## src/rtl/raptor64_bitfield_arb.sv

```systemverilog
`default_nettype none
// ============================================================================
//  Module   : raptor64_bitfield_arb
//  Purpose  : Round-robin two-port arbiter/sequencer in front of the Raptor64
//             combinational bitfield unit (latch, execute, return result).
//  Revision : 1.0 - initial release
// ============================================================================
module raptor64_bitfield_arb (
    input  logic        clk_i,
    input  logic        rst_ni,
    input  logic [1:0]  req_i,
    input  logic [31:0] ir0_i,
    input  logic [31:0] ir1_i,
    input  logic [63:0] a0_i,
    input  logic [63:0] a1_i,
    input  logic [63:0] b0_i,
    input  logic [63:0] b1_i,
    output logic [1:0]  ack_o,
    output logic [1:0]  vld_o,
    input  logic [1:0]  rdy_i,
    output logic [63:0] res_o,
    output logic        err_o,
    output logic        busy_o,
    output logic [31:0] bf_ir_o,
    output logic [63:0] bf_a_o,
    output logic [63:0] bf_b_o,
    input  logic [63:0] bf_o_i
);

    localparam logic [6:0] c_op_bitfield = 7'h22;
    localparam logic [2:0] c_bfins       = 3'd0;
    localparam logic [2:0] c_bfset       = 3'd1;
    localparam logic [2:0] c_bfclr       = 3'd2;
    localparam logic [2:0] c_bfchg       = 3'd3;
    localparam logic [2:0] c_bfext       = 3'd4;

    typedef enum logic [1:0] {
        IDLE = 2'd0,
        EXEC = 2'd1,
        DONE = 2'd2
    } state_e;

    state_e      state_q, state_d;
    logic        prio_q, prio_d;
    logic        gnt_q, gnt_d;
    logic        legal_q;
    logic [31:0] bf_ir_q;
    logic [63:0] bf_a_q, bf_b_q, res_q;
    logic        err_q;

    logic        w_pick;
    logic [31:0] w_ir;
    logic        w_legal;

    // A lone requester always wins; prio only breaks ties.
    assign w_pick = (req_i == 2'b10) ? 1'b1 :
                    (req_i == 2'b01) ? 1'b0 : prio_q;
    assign w_ir   = w_pick ? ir1_i : ir0_i;

    always_comb begin
        w_legal = 1'b0;
        if (w_ir[31:25] == c_op_bitfield) begin
            case (w_ir[2:0])
                c_bfins, c_bfset, c_bfclr, c_bfchg, c_bfext: w_legal = 1'b1;
                default:                                     w_legal = 1'b0;
            endcase
        end
    end

    always_comb begin
        state_d = state_q;
        prio_d  = prio_q;
        gnt_d   = gnt_q;
        ack_o   = 2'b00;
        vld_o   = 2'b00;
        case (state_q)
            IDLE: begin
                if (|req_i) begin
                    gnt_d   = w_pick;
                    state_d = EXEC;
                end
            end
            EXEC: begin
                ack_o[gnt_q] = 1'b1;
                state_d      = DONE;
            end
            DONE: begin
                vld_o[gnt_q] = 1'b1;
                if (rdy_i[gnt_q]) begin
                    prio_d  = ~gnt_q;
                    state_d = IDLE;
                end
            end
            default: state_d = IDLE;
        endcase
    end

    always_ff @(posedge clk_i or negedge rst_ni) begin
        if (!rst_ni) begin
            state_q <= IDLE;
            prio_q  <= 1'b0;
            gnt_q   <= 1'b0;
        end else begin
            state_q <= state_d;
            prio_q  <= prio_d;
            gnt_q   <= gnt_d;
        end
    end

    // Operand registers feed the unit directly so its whole delay sits
    // between these flops and res_q.
    always_ff @(posedge clk_i or negedge rst_ni) begin
        if (!rst_ni) begin
            bf_ir_q <= '0;
            bf_a_q  <= '0;
            bf_b_q  <= '0;
            legal_q <= 1'b0;
            res_q   <= '0;
            err_q   <= 1'b0;
        end else begin
            if (state_q == IDLE && (|req_i)) begin
                bf_ir_q <= w_ir;
                bf_a_q  <= w_pick ? a1_i : a0_i;
                bf_b_q  <= w_pick ? b1_i : b0_i;
                legal_q <= w_legal;
            end
            if (state_q == EXEC) begin
                res_q <= legal_q ? bf_o_i : 64'd0;
                err_q <= ~legal_q;
            end
        end
    end

    assign res_o   = res_q;
    assign err_o   = err_q;
    assign busy_o  = (state_q != IDLE);
    assign bf_ir_o = bf_ir_q;
    assign bf_a_o  = bf_a_q;
    assign bf_b_o  = bf_b_q;

endmodule
`default_nettype wire

```

## config.mk

```make
export PLATFORM = asap7
export DESIGN_NAME = raptor64_bitfield_arb
export DESIGN_NICKNAME = d
export VERILOG_FILES = /design/src/rtl/raptor64_bitfield_arb.sv
export SDC_FILE = /design/constraint.sdc
export NUM_CORES = 1
export LEC_CHECK = 0
export BUFFER_PORTS_ARGS = -buffer_cell BUFx2_ASAP7_75t_R
export CORE_ASPECT_RATIO = 0.75
export CORE_MARGIN = 0.75
export CORE_UTILIZATION = 46
export CORNER = WC
export CTS_BUF_LIST = BUFx4_ASAP7_75t_R BUFx8_ASAP7_75t_R
export DETAILED_ROUTE_END_ITERATION = 12
export PLACE_DENSITY = 0.81
export SYNTH_ARGS = -nofsm -noshare
export SYNTH_HDL_FRONTEND = slang
export SYNTH_SLANG_ARGS = --single-unit
```

## constraint.sdc

```tcl
# times in ps, capacitances in fF
create_clock -name clk_i -period 355 [get_ports clk_i]
set_clock_uncertainty 10 [all_clocks]
set_input_delay 17.75 -clock clk_i [delete_from_list [all_inputs] [get_ports clk_i]]
set_output_delay 17.75 -clock clk_i [all_outputs]
set_load 2 [all_outputs]
```

## asap7_excerpts/config.mk

```make
# Excerpt of asap7/config.mk
# A value set with ?= is a default, which the design's own settings replace.
export DONT_USE_CELLS          = *x1p*_ASAP7* *xp*_ASAP7*
export DONT_USE_CELLS          += SDF* ICG*
export MIN_ROUTING_LAYER       ?= M2
export MIN_CLK_ROUTING_LAYER   ?= M4
export MAX_ROUTING_LAYER       ?= M7
```

## asap7_excerpts/tech.lef

```lef
# Excerpt of asap7/lef/asap7_tech_1x_201209.lef
LAYER M1
  TYPE ROUTING ;
  DIRECTION VERTICAL ;
  PITCH 0.036 ;
  WIDTH 0.018 ;
END M1
LAYER M2
  TYPE ROUTING ;
  DIRECTION HORIZONTAL ;
  WIDTH 0.018 ;
  PITCH 0.045 0.036 ;
END M2
LAYER M3
  TYPE ROUTING ;
  DIRECTION VERTICAL ;
  PITCH 0.036 ;
  WIDTH 0.018 ;
END M3
LAYER M4
  TYPE ROUTING ;
  DIRECTION HORIZONTAL ;
  PITCH 0.048 ;
  WIDTH 0.024 ;
END M4
LAYER M5
  TYPE ROUTING ;
  DIRECTION VERTICAL ;
  PITCH 0.048 ;
  WIDTH 0.024 ;
END M5
LAYER M6
  TYPE ROUTING ;
  DIRECTION HORIZONTAL ;
  PITCH 0.064 ;
  WIDTH 0.032 ;
END M6
LAYER M7
  TYPE ROUTING ;
  DIRECTION VERTICAL ;
  PITCH 0.064 ;
  WIDTH 0.032 ;
  TYPE ROUTING ;
  DIRECTION VERTICAL ;
END M7
# Excerpt of asap7/lef/asap7sc7p5t_28_R_1x_220121a.lef
SITE asap7sc7p5t
  CLASS CORE ;
  SIZE 0.054 BY 0.270 ;
END asap7sc7p5t
```

## asap7_excerpts/setRC.tcl

```tcl
# Excerpt of asap7/setRC.tcl
# Resistance in kohm and capacitance in fF, per um of wire. Final timing uses extracted values instead.
set_layer_rc -layer M2 -resistance 4.62311E-02 -capacitance 1.84542E-01
set_layer_rc -layer M3 -resistance 3.63251E-02 -capacitance 1.53955E-01
set_layer_rc -layer M4 -resistance 2.03083E-02 -capacitance 1.89434E-01
set_layer_rc -layer M5 -resistance 1.93005E-02 -capacitance 1.71593E-01
set_layer_rc -layer M6 -resistance 1.18619E-02 -capacitance 1.76146E-01
set_layer_rc -layer M7 -resistance 1.25311E-02 -capacitance 1.47030E-01
set_wire_rc -signal -resistance 3.23151E-02 -capacitance 1.73323E-01
set_wire_rc -clock -resistance 5.13971E-02 -capacitance 1.44549E-01
```

## asap7_excerpts/cells.lib

```liberty
/* Parts of the Liberty data used for synthesis and timing (excerpt, values as in the source). It
   holds, for a selection of cell families, the type with the most instances after synthesis (run
   1). It also covers part of the worst setup path after synthesis (run 1). Delay tables are given
   for some arcs of that path, cut to the rows and columns near its slews and loads. Of an arc's
   conditions, only those that set its delay on the path are kept. Units and nominal conditions, the
   same in each file, are given once. Other cells, attributes and tables are omitted. */
/* asap7/lib/NLDM/asap7sc7p5t_AO_RVT_SS_nldm_211120.lib.gz */
library (asap7sc7p5t_AO_RVT_SS_nldm_211120) {
  delay_model : table_lookup;
  capacitive_load_unit (1,ff);
  leakage_power_unit : "1pW";
  time_unit : "1ps";
  voltage_unit : "1V";
  nom_temperature : 100;
  nom_voltage : 0.63;
  operating_conditions (PVT_0P63V_100C) {
    process : 1;
    temperature : 100;
    voltage : 0.63;
  }
  lu_table_template (delay_template_7x7_x1) {
    variable_1 : input_net_transition;
    variable_2 : total_output_net_capacitance;
  }
  cell (AO21x2_ASAP7_75t_R) {
    area : 0.10206;
    pin (Y) {
      direction : output;
      function : "(A1 * A2) + (B)";
      timing () {
        related_pin : "B";
        timing_sense : positive_unate;
        timing_type : combinational;
        when : "(!A1 * A2)";
        cell_rise (delay_template_7x7_x1) {
          index_1 ("20, 40, 80, 160");
          index_2 ("1.44, 2.88");
          values ( \
            "27.6767, 32.8423", \
            "34.3185, 39.5038", \
            "43.6878, 49.0631", \
            "56.7503, 62.4705" \
          );
        }
      }
    }
    pin (A1) {
      direction : input;
      capacitance : 0.514953;
    }
    pin (A2) {
      direction : input;
      capacitance : 0.529686;
    }
    pin (B) {
      direction : input;
      capacitance : 0.530288;
    }
  }
}
/* asap7/lib/NLDM/asap7sc7p5t_INVBUF_RVT_SS_nldm_220122.lib.gz */
library (asap7sc7p5t_INVBUF_RVT_SS_nldm_211120) {
  lu_table_template (delay_template_7x7_x1) {
    variable_1 : input_net_transition;
    variable_2 : total_output_net_capacitance;
  }
  cell (BUFx2_ASAP7_75t_R) {
    area : 0.0729;
    pin (Y) {
      direction : output;
      function : "A";
      timing () {
        related_pin : "A";
        timing_sense : positive_unate;
        timing_type : combinational;
        cell_rise (delay_template_7x7_x1) {
          index_1 ("20, 40");
          index_2 ("2.88, 5.76");
          values ( \
            "35.1704, 44.8399", \
            "41.9959, 51.6744" \
          );
        }
      }
    }
    pin (A) {
      direction : input;
      capacitance : 0.5065;
    }
  }
  cell (BUFx3_ASAP7_75t_R) {
    area : 0.08748;
    pin (Y) {
      direction : output;
      function : "A";
      timing () {
        related_pin : "A";
        timing_sense : positive_unate;
        timing_type : combinational;
        cell_rise (delay_template_7x7_x1) {
          index_1 ("10, 20, 40");
          index_2 ("1.44, 2.88, 5.76");
          values ( \
            "23.3848, 27.1437, 33.8478", \
            "27.1431, 30.8771, 37.5719", \
            "33.8486, 37.6256, 44.2903" \
          );
        }
      }
    }
    pin (A) {
      direction : input;
      capacitance : 0.587707;
    }
  }
  cell (INVx1_ASAP7_75t_R) {
    area : 0.04374;
    leakage_power () {
      value : 707.158;
    }
    pin (Y) {
      direction : output;
      function : "!A";
    }
    pin (A) {
      direction : input;
      capacitance : 0.578766;
    }
  }
}
/* asap7/lib/NLDM/asap7sc7p5t_OA_RVT_SS_nldm_211120.lib.gz */
library (asap7sc7p5t_OA_RVT_SS_nldm_211120) {
  lu_table_template (delay_template_7x7_x1) {
    variable_1 : input_net_transition;
    variable_2 : total_output_net_capacitance;
  }
  cell (OA21x2_ASAP7_75t_R) {
    area : 0.10206;
    leakage_power () {
      value : 2495.68;
    }
    pin (Y) {
      direction : output;
      function : "(A1 * B) + (A2 * B)";
      timing () {
        related_pin : "B";
        timing_sense : positive_unate;
        timing_type : combinational;
        when : "(A1 * !A2)";
        cell_rise (delay_template_7x7_x1) {
          index_1 ("5, 10, 20");
          index_2 ("1.44, 2.88, 5.76");
          values ( \
            "31.3748, 37.1879, 47.3201", \
            "32.7354, 38.5181, 48.6489", \
            "35.238, 41.0318, 51.1656" \
          );
        }
      }
    }
    pin (A1) {
      direction : input;
      capacitance : 0.513005;
    }
    pin (A2) {
      direction : input;
      capacitance : 0.542924;
    }
    pin (B) {
      direction : input;
      capacitance : 0.531608;
    }
  }
}
/* asap7/lib/NLDM/asap7sc7p5t_SEQ_RVT_SS_nldm_220123.lib */
library (asap7sc7p5t_SEQ_RVT_SS_nldm_220123) {
  lu_table_template (delay_template_7x7) {
    variable_1 : input_net_transition;
    variable_2 : total_output_net_capacitance;
  }
  cell (DFFASRHQNx1_ASAP7_75t_R) {
    area : 0.37908;
    leakage_power () {
      value : 4004.39;
    }
    pin (QN) {
      direction : output;
      function : "IQN";
      timing () {
        related_pin : "CLK";
        timing_sense : non_unate;
        timing_type : rising_edge;
        cell_fall (delay_template_7x7) {
          index_1 ("5, 10, 20");
          index_2 ("2.88, 5.76");
          values ( \
            "103.894, 124.444", \
            "105.75, 126.286", \
            "109.433, 129.978" \
          );
        }
      }
    }
    pin (CLK) {
      direction : input;
      capacitance : 0.433982;
    }
    pin (D) {
      direction : input;
      capacitance : 0.527811;
    }
    pin (RESETN) {
      direction : input;
      capacitance : 0.704025;
    }
    pin (SETN) {
      direction : input;
      capacitance : 1.02641;
    }
    ff (IQN,IQNN) {
      clear : "!SETN";
      clocked_on : "CLK";
      next_state : "!D";
      preset : "!RESETN";
    }
  }
}
/* asap7/lib/NLDM/asap7sc7p5t_SIMPLE_RVT_SS_nldm_211120.lib.gz */
library (asap7sc7p5t_SIMPLE_RVT_SS_nldm_211120) {
  lu_table_template (delay_template_7x7_x1) {
    variable_1 : input_net_transition;
    variable_2 : total_output_net_capacitance;
  }
  cell (AND2x2_ASAP7_75t_R) {
    area : 0.08748;
    leakage_power () {
      value : 2258.46;
    }
    pin (Y) {
      direction : output;
      function : "(A * B)";
    }
    pin (A) {
      direction : input;
      capacitance : 0.447496;
    }
    pin (B) {
      direction : input;
      capacitance : 0.490388;
    }
  }
  cell (NAND2x2_ASAP7_75t_R) {
    area : 0.1458;
    pin (Y) {
      direction : output;
      function : "(!A) + (!B)";
      timing () {
        related_pin : "A";
        timing_sense : negative_unate;
        timing_type : combinational;
        cell_rise (delay_template_7x7_x1) {
          index_1 ("80, 160, 320");
          index_2 ("1.44, 2.88");
          values ( \
            "36.1558, 43.7543", \
            "49.1824, 59.5327", \
            "67.3829, 81.1114" \
          );
        }
      }
    }
    pin (A) {
      direction : input;
      capacitance : 1.79122;
    }
    pin (B) {
      direction : input;
      capacitance : 1.91095;
    }
  }
  cell (OR3x1_ASAP7_75t_R) {
    area : 0.08748;
    pin (Y) {
      direction : output;
      function : "(A) + (B) + (C)";
      timing () {
        related_pin : "A";
        timing_sense : positive_unate;
        timing_type : combinational;
        cell_rise (delay_template_7x7_x1) {
          index_1 ("40, 80");
          index_2 ("0.72, 1.44");
          values ( \
            "29.8602, 34.7739", \
            "37.109, 42.1131" \
          );
        }
      }
    }
    pin (A) {
      direction : input;
      capacitance : 0.549179;
    }
    pin (B) {
      direction : input;
      capacitance : 0.510903;
    }
    pin (C) {
      direction : input;
      capacitance : 0.511424;
    }
  }
}
```

# Use of the excerpt's cells after synthesis (run 1)
[synth_cell_usage]
columns = ["cell", "n", "total_area_um2"]
rows = [
  ["AND2x2", 310, 27.119],
  ["DFFASRHQNx1", 230, 87.188],
  ["INVx1", 230, 10.060],
  ["OA21x2", 156, 15.921],
  ["OR3x1", 152, 13.297],
  ["BUFx2", 51, 3.718],
  ["BUFx3", 8, 0.700],
  ["NAND2x2", 1, 0.146],
  ["AO21x2", 1, 0.102],
  ["types not in the excerpt (17)", 210, 20.266],
  ["all cells", 1349, 178.518],
]

# Worst setup path after synthesis (run 1), arc by arc
# OpenSTA, ideal clock, no wires.
[synth_path_start]
path_type = "register -> register"
launch_clock_arrival_ps = 0.0
[synth_path_arcs]
columns = ["cell", "arc", "edges", "in_slew_ps", "output_load_fF", "arc_delay_ps"]
rows = [
  ["DFFASRHQNx1", "CLK -> QN", "rise -> fall", 0.0, 5.14, 118.2],
  ["NAND2x2", "A -> Y", "fall -> rise", 81.3, 2.53, 42.1],
  ["AO21x2", "B -> Y", "rise -> rise", 46.2, 2.79, 40.7],
  ["BUFx3", "A -> Y", "rise -> rise", 27.8, 5.11, 38.7],
  ["BUFx2", "A -> Y", "rise -> rise", 30.6, 5.49, 47.6],
  ["OR3x1", "A -> Y", "rise -> rise", 44.6, 0.53, 29.4],
  ["OA21x2", "B -> Y", "rise -> rise", 13.8, 0.53, 30.0],
]
[synth_path_end]
arrival_ps = 346.6
required_ps = 310.9
slack_ps = -35.8

==> parameters.txt, run 1 <==
Parameter                              Value

Routing
  DRT antenna net count ... 0
  Count of unresolved DRC violations after routing ... 0
  Detail-routed net length per standard cell ... 2.55 um
  Total iterations of the first detailed-routing run ... 4
  Routed wire length ... 7440 um
  Average vias per placed instance ... 6.95
  Routed via count ... 20,300
  DRT iter0 DRCs ... 449

Global routing
  Total routing usage reported by global routing ... 17.3%
  First-pass GRT wire length ... 9860 um
  Via count of the first global-routing pass ... 18,800
  Total global routing overflow ... 0
  Largest net degree at the start of global routing ... 75

Timing
  RSZ-0062 raised after global routing ... yes
  Minimum period implied by the final worst setup slack ... 416 ps
  Post-route fraction of the period consumed by the critical path ... 117%
  Total count of hold-check failures in the final report ... 0
  Final setup vio count ... 232
  Max-Slew Margin vs Limit ... 23.3%
  Final max-slew violation count ... 0
  Setup TNS ... -8360 ps
  Setup slack after layout ... -60.8 ps
  Worst Max-Slew Pin Slew ... 245 ps
  Max Freq ... 2.41 GHz

Clock network
  Maximum number of buffers from clock root to sink ... 3
  Total clock buffers created by CTS ... 29
  Number of levels in the clock H-tree ... 1
  Clock latency reported for the late side of the worst-skew pair ... 121 ps
  Clock net sink count ... 230
  Clk Tree Root Cell ... BUFx8
  TritonCTS clock tree ... done
  Clock transition at the registers of the reported paths ... 22 ps

Cells and area
  Post-layout instance count excluding filler cells ... 2,924
  Finished layout cell area ... 291 um^2
  Combined area of the multi-input logic cells ... 72.9 um^2
  Layout overhead on the synthesized area ... 62.8%
  Diode insertion count for antenna repair ... 0
  Number of inserted filler cells in the final layout ... 1,333
  Share of cells above drive strength 1 ... 64.3%
  Core occupancy in the finished layout ... 76.4%
  Sequential cell area ... 87.2 um^2
  Net count reported at finish ... 3,169

Synthesis
  Post-Syn Area ... 179 um^2
  Async S/R FF share, synth ... 100%
  Avg Synthesized Cell Area ... 0.132 um^2
  Yosys reg bits ... 230
  Number of distinct library cell variants in the gate-level netlist after synthesis ... 26
  Most common cell in the netlist ... AND2x2
  Synth top area share ... 48.8%
  Area contributors post-synth ... DFFASRHQNx1 (49%), AND2x2 (15%), OA21x2 (8.9%)
  Most used flip-flop cell after synthesis ... DFFASRHQNx1
  Post-synthesis instance total ... 1,349
  Top cells by count, synth ... AND2x2 (310), DFFASRHQNx1 (230), INVx1 (230), OA21x2 (156), OR3x1 (152)
  Cell taking the most area after synthesis ... DFFASRHQNx1
  Post-synthesis sequential area ratio ... 48.8%
  Count of warnings emitted by yosys ... 1

Floorplan
  Floorplan die height ... 18.6 um
  Count of pins on the block boundary ... 620
  Initial core utilization ... 46.9%
  Area inside the core boundary ... 381 um^2
  Num rows ... 62
  Horiz. Die Dim ... 24.2 um
  Die Footprint ... 450 um^2

Pwr
  Static Leak ... 3350 nW
  Maximum VDD drop ... 6620 uV
  Pwr dens ... 12,100 nW/um^2

Status
  Outcome ... finished with violations
  Violated checks ... setup timing

Critical path
  Largest fanout of any net on the critical path ... 44
  Slowest cell delay on critical path ... 106 ps
  Startpoint type of the worst setup path ... flop
  Worst Setup SP ... prio_q
  Data arrival time at the worst-slack endpoint ... 521 ps
  R2R Setup Slk ... -61 ps
  Required time of the critical path ... 460 ps
  Cell-by-cell listing of the critical path ... MAJx3 -> BUFx6f -> BUFx12f -> AND2x2 -> OR3x1 -> OA21x2
  Launch point of the worst reg-to-reg path ... prio_q
  WS Path Type ... flop to flop
  Crit end category ... flop
  CP max-delay cell ... DFFASRHQNx1

Min path
  Worst hold-check path type ... primary input to flop
  Start point of the worst min-delay path ... b0_i[11]

Run
  Max_cap viols ... 0

Place
  Count of input and output buffers ... 619
  Placed cell area ... 238 um^2
  Number of instances in the placed design ... 2,315
  Setup Slack @ Placement ... -56.2 ps
  Post-detailed-placement half-perimeter wirelength ... 4230 um
  Gp weighted congestion ... 0.609
[registers in the layout (all words and copies together), names as in the netlist]
signal	count
state_q	2
bf_a_o	64
legal_q	1
res_o	64
bf_b_o	64
prio_q	1
bf_ir_o	32
gnt_q	1
err_o	1
[kinds of logic (layout without fill, tap and decap cells)]
family	Yosys count	in the layout	synth area share [%]
buf+inv	324	1546	10.6
simple gates	549	549	27.0
other cells	1	230	0.0245
compound gates	243	243	13.4
fa+ha+maj	2	2	0.155
flops	230	230	48.8
[metrics by stage]
| step | hold WS, ps | power, W |
|---|---|---|
| CTS | -29.0 | 0.00336 |
| floorplan | -20.5 | 0.00218 |
| global route | 0.601 | 0.00360 |
| global placement | 43.9 | 0.00268 |
| detailed placement | 43.2 | 0.00270 |
| finish | 4.65 | 0.00352 |
[routing by layer]
layer | vias up | wire length [um] | GRT usage [%]
M7 | - | 3 | 0
M6 | 2 | 2 | 0
M5 | 6 | 562 | 6.48
M4 | 596 | 1360 | 7.29
M3 | 2684 | 3710 | 36.8
M2 | 10200 | 1810 | 34.3
M1 | 6846 | - | -
[area by class of cell]
class	count	area share [%]
well taps	124	1.24
flip-flops and latches	230	30.0
clock inverters	3	0.0803
repair buffers	1261	33.8
inverters	233	3.58
clock buffers	49	2.70
tie cells	230	3.46
multi-input cells	794	25.1
[report_power, final]
| group | internal, W | leakage [nW] | switching (W) | total (W) |
|---|---|---|---|---|
| sequential | 0.000893 | 546 | 0.0000806 | 0.000974 |
| combinational | 0.00101 | 2660 | 0.000973 | 0.00199 |
| clock | 0.000330 | 149 | 0.000227 | 0.000558 |
| total | 0.00223 | 3350 | 0.00128 | 0.00352 |
[repair_timing]
| action | CTS | global route |
|---|---|---|
| hold endpoints to repair | 313 | 65 |
| cloned | 0 | 1 |
| hold buffers | 475 | 65 |
| endpoints found under the setup margin | 230 | 232 |
| setup buffers | 5 | 12 |
| pin swaps | 1 | 19 |
[path summary, 6_finish.rpt]
path                               to  cells after the start
hold / removal             bf_b_o[11]                      5
hold reg to reg                 err_o                      2
setup / recovery            bf_b_o[7]                      6
setup reg to reg            bf_b_o[7]                      6
min in group asynchronous    res_o[4]                      6
max in group asynchronous  bf_ir_o[4]                      6
[critical path: cells and delay by family, from the launching register on]
kind	cells	cell delay, ps
buf+inv	2	68
flops	1	106
compound gates	1	30
fa+ha+maj	1	77
simple gates	2	97
[cell usage in the layout, fill, tap and decap left out]
master	Yosys	layout
BUFx4f	23	4
INVx1	230	227
AND3x1	69	69
AND2x4	0	10
OA21x2	156	156
AND2x2	310	300
AND4x1	2	2
BUFx8	0	41
NOR2x1	5	5
TIEHIx1	1	230
BUFx5	0	2
INVx11	0	1
OR2x2	8	8
BUFx6f	6	31
INVx3	0	1
MAJx3	1	1
INVx5	0	1
AOI21x1	3	3
INVx2	3	6
NAND2x1	2	1
AO21x2	1	1
BUFx2	51	1175
DFFASRHQNx1	230	230
NAND2x2	1	2
OAI21x1	5	5
AO32x1	1	1
OR3x1	152	152
AO21x1	74	74
BUFx4	0	11
BUFx3	8	29
OA211x2	3	3
MAJx2	1	1
BUFx12f	3	17
No activity file was read; power rests on OpenSTA's default activity.
==> run 2, diff against run 1 <==
--- a/config.mk
+++ b/config.mk
@@ -12,7 +12,7 @@
 export CORNER = WC
 export CTS_BUF_LIST = BUFx4_ASAP7_75t_R BUFx8_ASAP7_75t_R
 export DETAILED_ROUTE_END_ITERATION = 12
-export PLACE_DENSITY = 0.81
+export PLACE_DENSITY = 0.84
 export SYNTH_ARGS = -nofsm -noshare
 export SYNTH_HDL_FRONTEND = slang
 export SYNTH_SLANG_ARGS = --single-unit
==> run 2 against run 1 <==
Net effect:
- the run still ends with setup timing unresolved
- clock power down 3%
- via count up 3.6%
- non-clock buffer count up 22
- fmax up 0.16%
- setup slack better by 0.66 ps
- combinational power up 11%
- power up 5.6%
- sequential power about the same
- first-iteration DRC count up 4.5%
- largest power group unchanged
==> parameters.txt, run 2 (synthesis gave the netlist of run 1 again) <==
Parameter                              Value

Clock network
  Clk Tree Root Cell ... BUFx8
  TritonCTS clock tree ... done
  Total clock buffers created by CTS ... 28 (-3.4%)
  Clock net sink count ... 230 (unchanged)
  Clock transition at the registers of the reported paths ... 22 ps (about the same)
  Maximum number of buffers from clock root to sink ... 3 (unchanged)
  Number of levels in the clock H-tree ... 1 (unchanged)
  Clock latency reported for the late side of the worst-skew pair ... 122 ps (about the same)

Floorplan
  Count of pins on the block boundary ... 620 (unchanged)
  Initial core utilization ... 46.9% (unchanged)
  Die Footprint ... 450 um^2 (unchanged)
  Horiz. Die Dim ... 24.2 um (unchanged)
  Num rows ... 62 (unchanged)
  Floorplan die height ... 18.6 um (unchanged)
  Area inside the core boundary ... 381 um^2 (unchanged)

Timing
  Setup TNS ... -8662 ps (-302 ps)
  Worst hold slack ... 3.13 ps (-1.52 ps)
  Setup slack after layout ... -60.1 ps (+0.661 ps)
  Final max-slew violation count ... 0 (unchanged)
  Worst Max-Slew Pin Slew ... 132 ps (-113 ps)
  RSZ-0062 raised after global routing ... yes
  Post-route fraction of the period consumed by the critical path ... 117% (-0.19 points)
  Max Freq ... 2.41 GHz (+0.16%)
  Final setup vio count ... 233 (+0.43%)
  Total count of hold-check failures in the final report ... 0 (unchanged)
  Minimum period implied by the final worst setup slack ... 415 ps (-0.661 ps)
  Max-Slew Margin vs Limit ... 58.7% (+35 points)

Place
  Number of instances in the placed design ... 2,312 (-0.13%)
  Post-detailed-placement half-perimeter wirelength ... 4230 um (about the same)
  Count of input and output buffers ... 619 (unchanged)
  Gp weighted congestion ... 0.607 (-0.38%)

Pwr
  Design Power ... 0.00371 W (+5.6%)
  Pwr dens ... 12,500 nW/um^2 (+3.1%)
  Maximum VDD drop ... 7610 uV (+15%)
  Static Leak ... 3540 nW (+5.5%)

Routing
  Total iterations of the first detailed-routing run ... 4 (unchanged)
  Count of unresolved DRC violations after routing ... 0 (unchanged)
  M3 wire len ... 3930 um (+6.0%)
  Average vias per placed instance ... 7.14 (+2.8%)
  Detail-routed net length per standard cell ... 2.70 um (+6.2%)
  Routed via count ... 21,000 (+3.6%)
  Routed wire length ... 7970 um (+7.0%)
  M4 WL ... 1540 um (+13%)
  DRT antenna net count ... 0 (unchanged)
  DRT iter0 DRCs ... 469 (+4.5%)
  Wire length on M2 ... 1920 um (+6.0%)

Min path
  Endpoint, Worst Hold ... state_q[1]
  Worst hold-check path type ... primary input to flop
  Start point of the worst min-delay path ... rdy_i[0]
  Number of cells on the worst hold path ... 6 (+1)

Cells and area
  Post-layout instance count excluding filler cells ... 2,947 (+0.79%)
  Share of cells above drive strength 1 ... 64.6% (+0.26 points)
  Net count reported at finish ... 3,194 (+0.79%)
  Most frequent standard cell in the layout excluding fill and tap cells ... BUFx2
  Diode insertion count for antenna repair ... 0 (unchanged)
  Core occupancy in the finished layout ... 78.2% (+1.9 points)
  Most used cells in the layout excluding fill and tap cells ... BUFx2 (1,173), AND2x2 (293), DFFASRHQNx1 (230), TIEHIx1 (230), INVx1 (228)
  Layout overhead on the synthesized area ... 66.7%

Critical path
  Slowest cell delay on critical path ... 106 ps (about the same)
  Crit-path leading delay family ... buffers and inverters
  Buf+Inv Stages, Crit Path ... 4 (+2)
  Crit end category ... flop
  Launch point of the worst reg-to-reg path ... prio_q
  Startpoint type of the worst setup path ... flop
  CP max-delay cell ... DFFASRHQNx1
  Reg-to-reg critical path endpoint ... bf_b_o[14]
  Most repeated library cell on the critical path ... BUFx12f
  Required time of the critical path ... 437 ps (-23 ps)
  Data arrival time at the worst-slack endpoint ... 497 ps (-24 ps)
  WS Path Type ... flop to flop
  Largest fanout of any net on the critical path ... 9 (-80%)
  R2R Setup Slk ... -60 ps (about the same)
  Number of cells on the worst reg-to-reg path ... 8 (+2)
  Cell-by-cell listing of the critical path ... INVx1 -> MAJx2 -> BUFx12f -> BUFx6f -> BUFx12f -> AND2x2 -> OR3x1 -> OA21x2

Global routing
  Total global routing overflow ... 0 (unchanged)
  Total routing usage reported by global routing ... 18.6% (+1.3 points)
  Via count of the first global-routing pass ... 19,400 (+3.0%)
  First-pass GRT wire length ... 10,500 um (+6.2%)
  Largest net degree at the start of global routing ... 55 (-27%)

Status
  Outcome ... finished with violations
  Violated checks ... setup timing

Run
  Max_cap viols ... 0 (unchanged)
-- run 2: changes by cell type in the layout (fill, tap and decap cells not counted), moves of 2 or more --
| cell | previous run | this run |
|---|---|---|
| BUFx12f | 17 | 41 |
| AND2x2 | 300 | 293 |
| AND2x4 | 10 | 17 |
| BUFx3 | 29 | 23 |
| BUFx4 | 11 | 5 |
| BUFx6f | 31 | 36 |
| BUFx2 | 1175 | 1173 |
| BUFx5 | 2 | 4 |
| INVx4 | 0 | 2 |
| INVx8 | 0 | 2 |
-- run 2: area by class of cell --
cell class,instances,area [um^2]
repair inverters,1,0.146
multi-input cells,797,73.8
flip-flops and latches,230,87.2
fillers,1207,82.9
well taps,124,3.62
inverters,233,10.4
repair buffers,1283,105
clock buffers,44,7.33
clock inverters,5,0.365
tie cells,230,10.1
-- run 2: worst reg2reg max path, stage by stage, from the launching register on --
cell	delay [ps]
DFFASRHQNx1	106
INVx1	29
MAJx2	50
BUFx12f	39
BUFx6f	38
BUFx12f	25
AND2x2	30
OR3x1	27
OA21x2	33
-- run 2: report_power, final --
group	internal (W)	switching [W]
Sequential	0.000892	0.0000827
Combinational	0.00115	0.00104
Clock	0.000312	0.000231
Total	0.00235	0.00136
-- run 2: worst max-delay path by stage --
stage	start	to	slack [ps]	cells after the start
2_1_floorplan	prio_q	legal_q	-33	7
3_3_place_gp	prio_q	bf_ir_o[20]	-52	7
3_5_place_dp	prio_q	bf_ir_o[16]	-59	7
4_1_cts	prio_q	bf_ir_o[19]	-44	7
5_1_grt	prio_q	bf_b_o[14]	-67	8
6_report	prio_q	bf_b_o[14]	-60	8
-- run 2: stage by stage --
stage / setup slack [ps] / area (um^2)
floorplan: -32.8 / 189
CTS: -44.5 / 287
finish: -60.1 / 298
global route: -66.5 / 298
detailed placement: -59.5 / 237
global placement: -51.6 / 237
-- run 2: metal layers --
| layer | track usage, % | share of wire [%] |
|---|---|---|
| M7 | 0 | 0 |
| M3 | 39.5 | 49 |
| M5 | 6.34 | 7.2 |
| M4 | 8.82 | 19 |
| M6 | 0 | 0.10 |
| M2 | 36.4 | 24 |
-- run 2: timing repair --
item / 4_1_cts / 5_1_grt
hold endpoints to repair: 397 / 54
setup buffers: 18 / 7
gates cloned: 16 / 13
endpoints found under the setup margin: 229 / 233
hold buffers: 480 / 54
pin swaps: 31 / 37
==> run 3, diff against run 2 <==
--- a/config.mk
+++ b/config.mk
@@ -6,13 +6,16 @@
 export NUM_CORES = 1
 export LEC_CHECK = 0
 export BUFFER_PORTS_ARGS = -buffer_cell BUFx2_ASAP7_75t_R
+export CAP_MARGIN = 20
 export CORE_ASPECT_RATIO = 0.75
 export CORE_MARGIN = 0.75
 export CORE_UTILIZATION = 46
 export CORNER = WC
 export CTS_BUF_LIST = BUFx4_ASAP7_75t_R BUFx8_ASAP7_75t_R
+export CTS_CLUSTER_DIAMETER = 40
 export DETAILED_ROUTE_END_ITERATION = 12
 export PLACE_DENSITY = 0.84
+export REMOVE_ABC_BUFFERS = 1
 export SYNTH_ARGS = -nofsm -noshare
 export SYNTH_HDL_FRONTEND = slang
 export SYNTH_SLANG_ARGS = --single-unit
==> run 3 against run 2 <==
Net effect:
- the run still ends with setup timing unresolved
- utilization down 1.0 points
- die area did not move
- sequential cell count is the same
- wire length down 1.3%
- hold slack improved by 1.7 ps
- combinational power fell by 5%
- cell count down 0.51%
- sequential power is 0.6% higher
- setup slack lost 13 ps
- fmax shrank 2.9%
- largest cell class unchanged
- highest routed layer is now M7
==> parameters.txt, run 3 (synthesis gave the netlist of run 1 again) <==
Parameter                              Value

Timing
  Setup slack after layout ... -72.7 ps (-12.6 ps)
  Max-Slew Margin vs Limit ... 60.4% (+1.7 points)
  Total count of hold-check failures in the final report ... 0 (unchanged)
  Setup TNS ... -11,333 ps (-2671 ps)
  Minimum period implied by the final worst setup slack ... 428 ps (+12.6 ps)
  Max Freq ... 2.34 GHz (-2.9%)
  RSZ-0062 raised after global routing ... yes
  Final max-slew violation count ... 0 (unchanged)
  Post-route fraction of the period consumed by the critical path ... 120% (+3.5 points)
  Final setup vio count ... 233 (unchanged)
  Worst Max-Slew Pin Slew ... 127 ps (-5.48 ps)

Min path
  Worst hold-check path type ... primary input to flop

Floorplan
  Floorplan die height ... 18.6 um (unchanged)
  Count of pins on the block boundary ... 620 (unchanged)
  Horiz. Die Dim ... 24.2 um (unchanged)
  Die Footprint ... 450 um^2 (unchanged)
  Num rows ... 62 (unchanged)
  Area inside the core boundary ... 381 um^2 (unchanged)
  Initial core utilization ... 46.9% (unchanged)

Critical path
  WS Path Type ... flop to flop
  Largest fanout of any net on the critical path ... 12 (+3)
  Data arrival time at the worst-slack endpoint ... 505 ps (+8 ps)
  Startpoint type of the worst setup path ... flop
  Crit end category ... flop
  Required time of the critical path ... 433 ps (-4 ps)

Place
  Count of input and output buffers ... 619 (unchanged)
  Post-detailed-placement half-perimeter wirelength ... 4270 um (+0.85%)
  Gp weighted congestion ... 0.610 (+0.51%)
  Number of instances in the placed design ... 2,319 (+0.30%)
  Setup Slack @ Placement ... -49.6 ps (+9.87 ps)
  Placed cell area ... 238 um^2 (+0.33%)

Clock network
  Clock transition at the registers of the reported paths ... 25 ps (+3 ps)
  Number of levels in the clock H-tree ... 1 (unchanged)
  Clk Tree Root Cell ... BUFx8
  Clock net sink count ... 230 (unchanged)
  Clock latency reported for the late side of the worst-skew pair ... 121 ps (about the same)
  Maximum number of buffers from clock root to sink ... 3 (unchanged)
  Total clock buffers created by CTS ... 27 (-3.6%)
  TritonCTS clock tree ... done

Routing
  Routed wire length ... 7860 um (-1.3%)
  Routed via count ... 21,000 (-0.35%)
  Detail-routed net length per standard cell ... 2.68 um (-0.79%)
  DRT iter0 DRCs ... 543 (+16%)
  Average vias per placed instance ... 7.15 (+0.16%)
  DRT antenna net count ... 0 (unchanged)
  Count of unresolved DRC violations after routing ... 0 (unchanged)
  Total iterations of the first detailed-routing run ... 5 (+1)

Global routing
  Largest net degree at the start of global routing ... 47 (-15%)
  Total routing usage reported by global routing ... 18.0% (-0.56 points)
  First-pass GRT wire length ... 10,300 um (-1.9%)
  Via count of the first global-routing pass ... 19,000 (-2.1%)
  Total global routing overflow ... 0 (unchanged)

Status
  Violated checks ... setup timing
  Outcome ... finished with violations

Cells and area
  Most frequent standard cell in the layout excluding fill and tap cells ... BUFx2
  Diode insertion count for antenna repair ... 0 (unchanged)
  Net count reported at finish ... 3,180 (-0.44%)
  Layout overhead on the synthesized area ... 64.5%
  Finished layout cell area ... 294 um^2 (-1.3%)
  Post-layout instance count excluding filler cells ... 2,932 (-0.51%)
  Most used cells in the layout excluding fill and tap cells ... BUFx2 (1,170), AND2x2 (294), DFFASRHQNx1 (230), TIEHIx1 (230), INVx1 (227)
  Share of cells above drive strength 1 ... 64.5% (-0.12 points)

Pwr
  Maximum VDD drop ... 6680 uV (-12%)
  Design Power ... 0.00359 W (-3.3%)
  Static Leak ... 3440 nW (-2.7%)
  Pwr dens ... 12,200 nW/um^2 (-2.0%)

Run
  Max_cap viols ... 0 (unchanged)
## run 3: cell types whose count changed in the layout (fill, tap and decap cells not counted), moves of 2 or more
cell,previous run,this run
INVx2,6,9
BUFx6f,36,41
INVx8,2,0
BUFx2,1173,1170
BUFx4,5,11
BUFx12f,41,28
BUFx8,41,35
BUFx5,4,2
BUFx3,23,26
INVx4,2,0
## run 3: report_power, final
| part | leakage, nW | internal, W | switching (W) | total, W |
|---|---|---|---|---|
| logic | 2770 | 0.00109 | 0.00101 | 0.00210 |
| registers | 546 | 0.000892 | 0.0000887 | 0.000981 |
| clock network | 128 | 0.000286 | 0.000219 | 0.000505 |
## run 3: what timing repair did
item | CTS | global route
endpoints found under the hold margin | 458 | 54
setup endpoints to repair | 228 | 232
pin swaps | 5 | 63
setup buffers | 8 | 10
gates cloned | 0 | 19
hold buffers | 476 | 54
## run 3: area by class of cell
type,count,area [um^2]
repair buffers,1273,102
flip-flops and latches,230,87.2
fillers,1137,86.8
multi-input cells,795,73.6
inverters,233,10.3
tie cells,230,10.1
clock buffers,43,6.79
well taps,124,3.62
clock inverters,4,0.233
## run 3: path summary, 6_finish.rpt
check / start / end / slack [ps] / cells after the start
min in group asynchronous: rst_ni / res_o[60] / 10 / 5
max in group asynchronous: rst_ni / bf_a_o[13] / 201 / 6
hold reg to reg: res_o[17] / res_o[17] / 95 / 2
hold / removal: bf_o_i[31] / res_o[31] / 5 / 5
setup / recovery: prio_q / bf_ir_o[9] / -73 / 7
setup reg to reg: prio_q / bf_ir_o[9] / -73 / 7
## run 3: layer usage
metal	vias to the layer above	global-route usage, %	routed length [um]
M7	-	0	1
M6	2	0	9
M5	19	5.89	530
M4	604	8.87	1600
M3	3130	37.6	3780
M2	10300	36.1	1930
M1	6866	-	-
## run 3: per-stage QoR
step | utilization [%] | hold WS, ps
3_3_place_gp | 62.5 | 28.2
5_1_grt | 77.2 | -1.10
3_5_place_dp | 62.5 | 29.7
4_1_cts | 74.2 | -21.8
6_report | 77.2 | 4.82
2_1_floorplan | - | -20.5
## run 3: critical path, cell delays in order (launching register included)
cell and delay [ps]:
DFFASRHQNx1 106, INVx1 32, MAJx2 55, BUFx12f 37
BUFx12f 39, AND2x2 35, OR3x1 29, OA21x2 34
